### src/rtl/multicycle_control.sv
// Multicycle processor control FSM: sequences fetch/decode/execute/memory/writeback,
// drives datapath strobes, counts retired instructions and traps on illegal opcodes
// or memory requests that go unacknowledged for too long.
module multicycle_control #(
    parameter int unsigned WAIT_MAX = 15,
    parameter int unsigned CNT_W    = 32
) (
    input  logic             clk,
    input  logic             rst,
    input  logic             run,
    input  logic [5:0]       opcode,
    input  logic             imem_ack,
    input  logic             dmem_ack,
    output logic             imem_req,
    output logic             ir_write,
    output logic             dmem_req,
    output logic             dmem_we,
    output logic             alu_src_imm,
    output logic             read1_rd_select,
    output logic             wb_mem_select,
    output logic             reg_write,
    output logic             pc_write,
    output logic             pc_branch_select,
    output logic             retire,
    output logic [CNT_W-1:0] insn_count,
    output logic [2:0]       state,
    output logic             illegal_insn,
    output logic             bus_error
);

    typedef enum logic [2:0] {
        StIdle   = 3'd0,
        StFetch  = 3'd1,
        StDecode = 3'd2,
        StExec   = 3'd3,
        StMem    = 3'd4,
        StWb     = 3'd5,
        StTrap   = 3'd7
    } state_t;

    // Class codes equal opcode[4:3] once opcode[5] is known to be zero.
    typedef enum logic [1:0] {
        ClsRrr = 2'd0,
        ClsRri = 2'd1,
        ClsJ   = 2'd2,
        ClsMem = 2'd3
    } cls_t;

    localparam int unsigned WaitW = (WAIT_MAX < 2) ? 1 : $clog2(WAIT_MAX + 1);
    localparam logic [WaitW-1:0] WaitLast = WaitW'((WAIT_MAX == 0) ? 0 : WAIT_MAX - 1);

    state_t             r_state, r_state_d;
    cls_t               r_class, r_class_d;
    logic               r_is_sw, r_is_sw_d;
    logic [WaitW-1:0]   r_wait, r_wait_d;
    logic [CNT_W-1:0]   r_count, r_count_d;
    logic               r_illegal, r_illegal_d;
    logic               r_bus_err, r_bus_err_d;

    logic               w_timeout;
    state_t             w_after_retire;
    logic               w_unused_opcode;

    // The cycle that would make the wait count reach WAIT_MAX is the last allowed one.
    assign w_timeout       = (WAIT_MAX != 0) && (r_wait == WaitLast);
    assign w_after_retire  = run ? StFetch : StIdle;
    assign w_unused_opcode = ^opcode[2:1];

    assign state        = r_state;
    assign insn_count   = r_count;
    assign illegal_insn = r_illegal;
    assign bus_error    = r_bus_err;

    // State and bookkeeping registers with synchronous reset.
    always_ff @(posedge clk) begin
        if (rst) begin
            r_state   <= StIdle;
            r_class   <= ClsRrr;
            r_is_sw   <= 1'b0;
            r_wait    <= '0;
            r_count   <= '0;
            r_illegal <= 1'b0;
            r_bus_err <= 1'b0;
        end else begin
            r_state   <= r_state_d;
            r_class   <= r_class_d;
            r_is_sw   <= r_is_sw_d;
            r_wait    <= r_wait_d;
            r_count   <= r_count_d;
            r_illegal <= r_illegal_d;
            r_bus_err <= r_bus_err_d;
        end
    end

    // Next-state, strobe decode, wait counting and retire counting.
    always_comb begin
        imem_req         = 1'b0;
        ir_write         = 1'b0;
        dmem_req         = 1'b0;
        dmem_we          = 1'b0;
        alu_src_imm      = 1'b0;
        read1_rd_select  = 1'b0;
        wb_mem_select    = 1'b0;
        reg_write        = 1'b0;
        pc_write         = 1'b0;
        pc_branch_select = 1'b0;
        retire           = 1'b0;
        r_state_d        = r_state;
        r_class_d        = r_class;
        r_is_sw_d        = r_is_sw;
        r_wait_d         = '0;
        r_illegal_d      = r_illegal;
        r_bus_err_d      = r_bus_err;

        case (r_state)
            StIdle: begin
                if (run) r_state_d = StFetch;
            end
            StFetch: begin
                imem_req = 1'b1;
                if (imem_ack) begin
                    ir_write  = 1'b1;
                    r_state_d = StDecode;
                end else if (w_timeout) begin
                    r_state_d   = StTrap;
                    r_bus_err_d = 1'b1;
                end else begin
                    r_wait_d = r_wait + WaitW'(1);
                end
            end
            StDecode: begin
                if (opcode[5]) begin
                    r_state_d   = StTrap;
                    r_illegal_d = 1'b1;
                end else begin
                    r_class_d = cls_t'(opcode[4:3]);
                    r_is_sw_d = opcode[0];
                    r_state_d = StExec;
                end
            end
            StExec: begin
                case (r_class)
                    ClsRrr: r_state_d = StWb;
                    ClsRri: begin
                        alu_src_imm = 1'b1;
                        r_state_d   = StWb;
                    end
                    ClsJ: begin
                        pc_write         = 1'b1;
                        pc_branch_select = 1'b1;
                        retire           = 1'b1;
                        r_state_d        = w_after_retire;
                    end
                    default: begin
                        read1_rd_select = r_is_sw;
                        r_state_d       = StMem;
                    end
                endcase
            end
            StMem: begin
                dmem_req        = 1'b1;
                dmem_we         = r_is_sw;
                read1_rd_select = r_is_sw;
                if (dmem_ack) begin
                    if (r_is_sw) begin
                        pc_write  = 1'b1;
                        retire    = 1'b1;
                        r_state_d = w_after_retire;
                    end else begin
                        r_state_d = StWb;
                    end
                end else if (w_timeout) begin
                    r_state_d   = StTrap;
                    r_bus_err_d = 1'b1;
                end else begin
                    r_wait_d = r_wait + WaitW'(1);
                end
            end
            StWb: begin
                reg_write     = 1'b1;
                wb_mem_select = (r_class == ClsMem);
                pc_write      = 1'b1;
                retire        = 1'b1;
                r_state_d     = w_after_retire;
            end
            StTrap: begin
                r_state_d = StTrap;
            end
            default: begin
                // Unused encoding: treat as a corrupted state.
                r_state_d   = StTrap;
                r_illegal_d = 1'b1;
            end
        endcase

        r_count_d = retire ? r_count + CNT_W'(1) : r_count;
    end

endmodule

### config.mk
export PLATFORM = asap7
export DESIGN_NAME = multicycle_control
export DESIGN_NICKNAME = d
export VERILOG_FILES = /design/src/rtl/multicycle_control.sv
export SDC_FILE = /design/constraint.sdc
export NUM_CORES = 1
export LEC_CHECK = 0
export BUFFER_PORTS_ARGS = -buffer_cell BUFx3_ASAP7_75t_R
export CAP_MARGIN = 30
export CORE_MARGIN = 1
export CORE_UTILIZATION = 60
export CORNER = BC
export CTS_CLUSTER_DIAMETER = 40
export DETAILED_ROUTE_END_ITERATION = 8
export PLACE_DENSITY = 0.86
export SLEW_MARGIN = 15
export SYNTH_ARGS = -nofsm -noshare
export SYNTH_HDL_FRONTEND = slang
export SYNTH_SLANG_ARGS = --single-unit
### constraint.sdc
# times in ps, capacitances in fF
create_clock -name clk -period 300 [get_ports clk]
set_clock_uncertainty 5 [all_clocks]
set_input_delay 30 -clock clk [delete_from_list [all_inputs] [get_ports clk]]
set_output_delay 30 -clock clk [all_outputs]
set_load 2 [all_outputs]
==> summary.md, run 1 <==
| Metric | Value |
|---|---|
| Synth area leaders | `DFFHQNx1 (33%), OR3x1 (8.3%), INVx1 (6.0%)` |
| H-tree level count | `2` |
| TritonCTS clock tree | `built` |
| Synth cell types | `34` |
| Chip width | `10.1 um` |
| Crit. End Element | `output pin` |
| Register bit total from synthesis | `44` |
| Fmax | `3520 MHz` |
| Fill cells | `353` |
| Avg Synthesized Cell Area | `0.121 um^2` |
| Syn_nets | `332` |
| Post-synth top cells | `INVx1 (53), DFFHQNx1 (44), OR3x1 (37)` |
| PwrDens | `8980 nW/um^2` |
| Minimum clock period | `284 ps` |
| R2R cell count | `6` |
| Number of iterations in the first detailed-routing pass | `4` |
| Crit-path max FO | `21` |
| CTS Buf Count | `5` |
| Die height | `10.1 um` |
| Total grt overflow | `0` |
| Status | `finished, final reports clean` |
| Detailed Route Iter0 Violations | `86` |
| Max-slew violations | `0` |
| Unrepaired setup endpoints after global routing | `no` |
| Vias in the first global route | `2922` |
| Final Hold Viols | `0` |
| # setup viols final | `0` |
| Peak supply drop | `0.00393 V` |
| Clk slew on worst S/H paths | `28 ps` |
| Design Power | `408 uW` |
| Worst min-delay path category | `input port to flip-flop` |
| Drt wl/cell | `1.80 um` |
| Area leader, netlist | `DFFHQNx1` |
| CP startpoint kind | `flip-flop` |
| # diodes | `0` |
| HP Start | `run` |
| Post-DP HPWL | `596 um` |
| Period utilization | `0.947` |
| Final layout net count | `384` |
| # Max-Cap Violations | `0` |
| Worst Setup SP | `state[2]$_SDFFE_PP0P_` |
| Slowest stage delay, CP | `67 ps` |
| Initial Util | `0.622` |
| Setup TNS | `0 ps` |
| Arr. time, crit path | `249 ps` |
| Slew HR | `0.771` |
| Tot GR Track Use | `0.0963` |
| First-pass GRT wire length | `1270 um` |
| Io pins | `59` |
| Worst r2r src | `state[2]$_SDFFE_PP0P_` |
| Port Buffers | `56` |
| WP depth | `5` |
| Clk Latency, worst-skew pair | `41 ps` |
| Sequential element share of the synthesized area | `0.330` |
| Synth Warn # | `1` |
| Full die area | `101 um^2` |
| Area of the core | `62.6 um^2` |
| Cts repair resizes | `0` |
| Worst slew pin tran | `73.3 ps` |
| Drt via density | `7.17` |
| Remaining DRCs | `0` |
| CP delay by family, top | `simple AND/OR/NAND/NOR gates` |
| CTS root buf | `BUFx2` |
| Num rows | `29` |
| FF+latch area | `12.8 um^2` |
| Routed Antenna Nets | `0` |
| # clock sinks | `44` |
| Hold path cells | `3` |
| Gpl congestion | `0.540` |
| Share of cells above drive strength 1 | `0.366` |
| Area of the multi-input gates | `21.8 um^2` |
| Most frequent cell after synthesis | `INVx1` |
| Mapped Area | `38.9 um^2` |
| Worst Setup Slack, final | `15.8 ps` |
| Post-synth top area share | `0.330` |
| Max clock buf depth | `2` |
| Worst EP required | `265 ps` |
| Drt total wl | `776 um` |
| CP max-delay cell | `DFFHQNx1` |
| DR vias | `3097` |
| Top FF cell, synth | `DFFHQNx1` |
| Setup CP Type | `flip-flop to output pin` |
| Pleak | `0.0298 uW` |
| Largest net degree at the start of global routing | `22` |
| Cells after Synth | `321` |
| Crit-path cells | `INVx5, OR5x1, AND3x2, INVx2, BUFx3` |
| Worst Path Buf+Inv | `3` |
| Area growth, synth to finish | `16.7%` |
| Setup WS pre-CTS | `58.0 ps` |
| Ys async rst share | `0` |
[per-stage QoR]
step	util	cells	cell area [um^2]	hold slack, ps
6_report	0.726	432	45.4	8.85
5_1_grt	0.726	432	45.4	6.92
4_1_cts	0.723	429	45.2	1.12
3_5_place_dp	0.706	420	44.2	37.5
3_3_place_gp	0.706	420	44.2	35.8
2_1_floorplan	-	321	38.9	33.3
[power breakdown]
group	internal [uW]	switching, uW	total, uW
clock network	75.9	72.9	149
registers	223	3.38	226
logic	15.6	17.5	33.1
total	314	93.8	408
[state kept, by name, summed over array words and instances (netlist names)]
| name | count |
|---|---|
| state | 3 |
| r_wait | 4 |
| r_is_sw | 1 |
| insn_count | 32 |
| illegal_insn | 1 |
| r_class | 2 |
| bus_error | 1 |
[final cells by class]
| cell class | count | share of cell area |
|---|---|---|
| clock buffers | 8 | 0.0209 |
| multi-input cells | 201 | 0.481 |
| repair buffers | 63 | 0.120 |
| well taps | 58 | 0.0372 |
| flip-flops and latches | 44 | 0.282 |
| inverters | 58 | 0.0590 |
[path summary, 6_finish.rpt]
path | end | slack [ps]
worst max-delay path | pc_write | 16
worst min register to register | insn_count[8]$_SDFFE_PP0P_ | 40
worst min-delay path | state[0]$_SDFFE_PP0P_ | 9
worst max register to register | insn_count[11]$_SDFFE_PP0P_ | 56
[worst register-to-register path, stage delays in order (launching register included)]
cell,delay [ps]
DFFHQNx1,67
INVx5,16
OR5x1,39
AND3x2,38
INVx2,29
AND4x1,27
OA21x2,16
[logic make-up (layout without fill, tap and decap cells)]
| family | Yosys count | after routing | share of synthesized area |
|---|---|---|---|
| AOI/OAI and AO/OA | 73 | 73 | 0.237 |
| xor gates and xnor gates | 6 | 6 | 0.0251 |
| buffers and inverters | 76 | 129 | 0.109 |
| DFF | 44 | 44 | 0.330 |
| and+or+nand+nor | 122 | 122 | 0.299 |
[routing by layer]
| metal | vias to the layer above | track usage | wire length (um) |
|---|---|---|---|
| M7 | - | 0 | 0 |
| M6 | 0 | 0 | 0 |
| M5 | 0 | 0.0277 | 29 |
| M3 | 181 | 0.204 | 399 |
| M4 | 42 | 0.0343 | 76 |
| M1 | 1235 | - | - |
| M2 | 1639 | 0.200 | 271 |
[repair_timing]
action,in CTS,in global routing
endpoints found under the setup margin,0,0
endpoints found under the hold margin,7,3
hold buffers,1,3
setup buffers,0,0
[placed cells by master (no fill, tap or decap), types with 2 or more instances in the layout]
cell      netlist  final
AO21x1         10     10
AO32x1          2      2
OA211x2        10     10
AND5x1          2      2
OR3x1          37     37
AND3x1         13     13
OR4x2           2      2
OR4x1          21     21
BUFx3           5     59
AND2x2         10     10
NOR2x1          4      4
BUFx12          0      2
AO31x2          6      6
NAND2x1         6      6
OR5x1           9      9
BUFx2          10      9
INVx1          53     53
OAI21x1        15     15
OR2x2           7      7
DFFHQNx1       44     44
OA31x2          5      5
AND4x1          8      8
OA21x2         15     15
INVx2           3      3
XNOR2x2         4      4
AOI21x1         9      9
NOR3x1          2      2
(Power assumes the default switching activity.)
==> inputs of run 2 (changes only) <==
- CORE_UTILIZATION: 60 -> 51
- PLACE_DENSITY: 0.86 -> 0.78
- clock period: 300 -> 245 ps (I/O delays scaled with it)
==> run 2 against run 1 <==
- first-iteration DRC count shrank 5.8%
- largest power group unchanged
- critical path depth unchanged
- clock-buffer cell count shrank 3
- highest routed layer unchanged
==> summary.md, run 2 (synthesis results as in run 1) <==
| Metric | Value |
|---|---|
| Status | `finished, final reports clean` |
| Worst slew pin tran | `48.1 ps` |
| Pleak | `0.0312 uW` |
| Final Hold Viols | `0` |
| Worst min-delay path category | `input port to flip-flop` |
| TritonCTS clock tree | `built` |
| Setup TNS | `0 ps` |
| Post-DP HPWL | `615 um` |
| Max clock buf depth | `2` |
| Largest net degree at the start of global routing | `24` |
| Worst EP required | `216 ps` |
| Routed Antenna Nets | `0` |
| Number of iterations in the first detailed-routing pass | `3` |
| Gpl congestion | `0.541` |
| Drt wl/cell | `1.77 um` |
| Initial Util | `0.518` |
| DR vias | `3070` |
| # Max-Cap Violations | `0` |
| Share of cells above drive strength 1 | `0.391` |
| Peak supply drop | `0.00245 V` |
| Final layout net count | `396` |
| Setup CP Type | `flip-flop to output pin` |
| Worst R2R Setup Slack | `25 ps` |
| Max reg flops | `32` |
| Full die area | `115 um^2` |
| Tot GR Track Use | `0.0873` |
| Io pins | `59` |
| First-pass GRT wire length | `1310 um` |
| Remaining DRCs | `0` |
| Num rows | `32` |
| Commonest non-fill, non-tap cell in the layout | `BUFx3` |
| CP endpoint | `pc_write` |
| Arr. time, crit path | `208 ps` |
| Total grt overflow | `0` |
| # diodes | `0` |
| Fmax | `4200 MHz` |
| Chip width | `10.7 um` |
| Crit. End Element | `output pin` |
| Crit-path max FO | `7` |
| # setup viols final | `0` |
| CTS root buf | `BUFx2` |
| Design Power | `436 uW` |
| Minimum clock period | `238 ps` |
| CP startpoint kind | `flip-flop` |
| Worst Setup SP | `state[2]$_SDFFE_PP0P_` |
| Drt via density | `6.85` |
| Area growth, synth to finish | `18.7%` |
| Worst r2r src | `state[2]$_SDFFE_PP0P_` |
| Clk slew on worst S/H paths | `26 ps` |
| Placed cell area | `45.3 um^2` |
| PwrDens | `9450 nW/um^2` |
| Commonest cells after routing, fill and taps aside | `BUFx3 (71), INVx1 (53), DFFHQNx1 (44)` |
| Die height | `10.7 um` |
| Reg-to-reg endpoint | `insn_count[28]$_SDFFE_PP0P_` |
| Period utilization | `0.971` |
| # clock sinks | `44` |
| Vias in the first global route | `2953` |
| CTS Buf Count | `5` |
| Fin area | `46.2 um^2` |
| R2R cell count | `6` |
| Slew HR | `0.850` |
| Port Buffers | `56` |
| Area of the core | `75.1 um^2` |
| Max-slew violations | `0` |
| Clk Latency, worst-skew pair | `40 ps` |
| H-tree level count | `2` |
| Detailed Route Iter0 Violations | `81` |
| Drt total wl | `792 um` |
## run 2: layer usage
layer | GRT usage | vias up | wire length (um)
M1 | - | 1257 | -
M6 | 0 | 0 | 0
M4 | 0.0341 | 30 | 82
M3 | 0.177 | 169 | 386
M2 | 0.188 | 1614 | 292
M7 | 0 | - | 0
M5 | 0.0261 | 0 | 31
## run 2: worst min path at each step
stage	start	endpoint	cells after the start
after floorplan	rst	insn_count[28]$_SDFFE_PP0P_	2
after global placement	insn_count[8]$_SDFFE_PP0P_	insn_count[8]$_SDFFE_PP0P_	1
after detailed placement	insn_count[8]$_SDFFE_PP0P_	insn_count[8]$_SDFFE_PP0P_	1
after CTS	run	state[0]$_SDFFE_PP0P_	3
after global routing	run	state[0]$_SDFFE_PP0P_	3
final	run	state[0]$_SDFFE_PP0P_	3
## run 2: power by group
group	internal, uW	total [uW]	leakage, uW	switching, uW
sequential	273	275	0.00725	2.25
clock	30.2	116	0.000266	86.0
combinational	21.3	45.4	0.0237	24.1
total	324	436	0.0312	112
## run 2: area by class of cell
type | count | area, um^2
inverters | 58 | 2.68
well taps | 64 | 1.87
fillers | 433 | 28.9
clock inverters | 1 | 0.0729
repair buffers | 75 | 6.50
flip-flops and latches | 44 | 12.8
clock buffers | 5 | 0.365
multi-input cells | 201 | 21.9
## run 2: stage by stage
stage	worst slack [ps]	hold slack (ps)	util	cells
finish	7.16	4.50	0.615	448
global route	-0.348	2.45	0.615	448
CTS	1.42	3.67	0.612	446
detailed placement	23.9	36.3	0.602	436
global placement	25.4	35.7	0.602	436
floorplan	33.3	27.8	-	321
## run 2: what timing repair did
item	CTS	global route
hold buffers	4	0
hold endpoints to repair	10	0
setup buffers	0	2
gates resized for setup	0	3
endpoints found under the setup margin	0	2
## run 2: worst max-delay path, cell delays in order (launching register included)
cell      delay (ps)
DFFHQNx1          51
BUFx3             23
OR4x2             41
AND3x2            21
INVx2             13
BUFx3             17
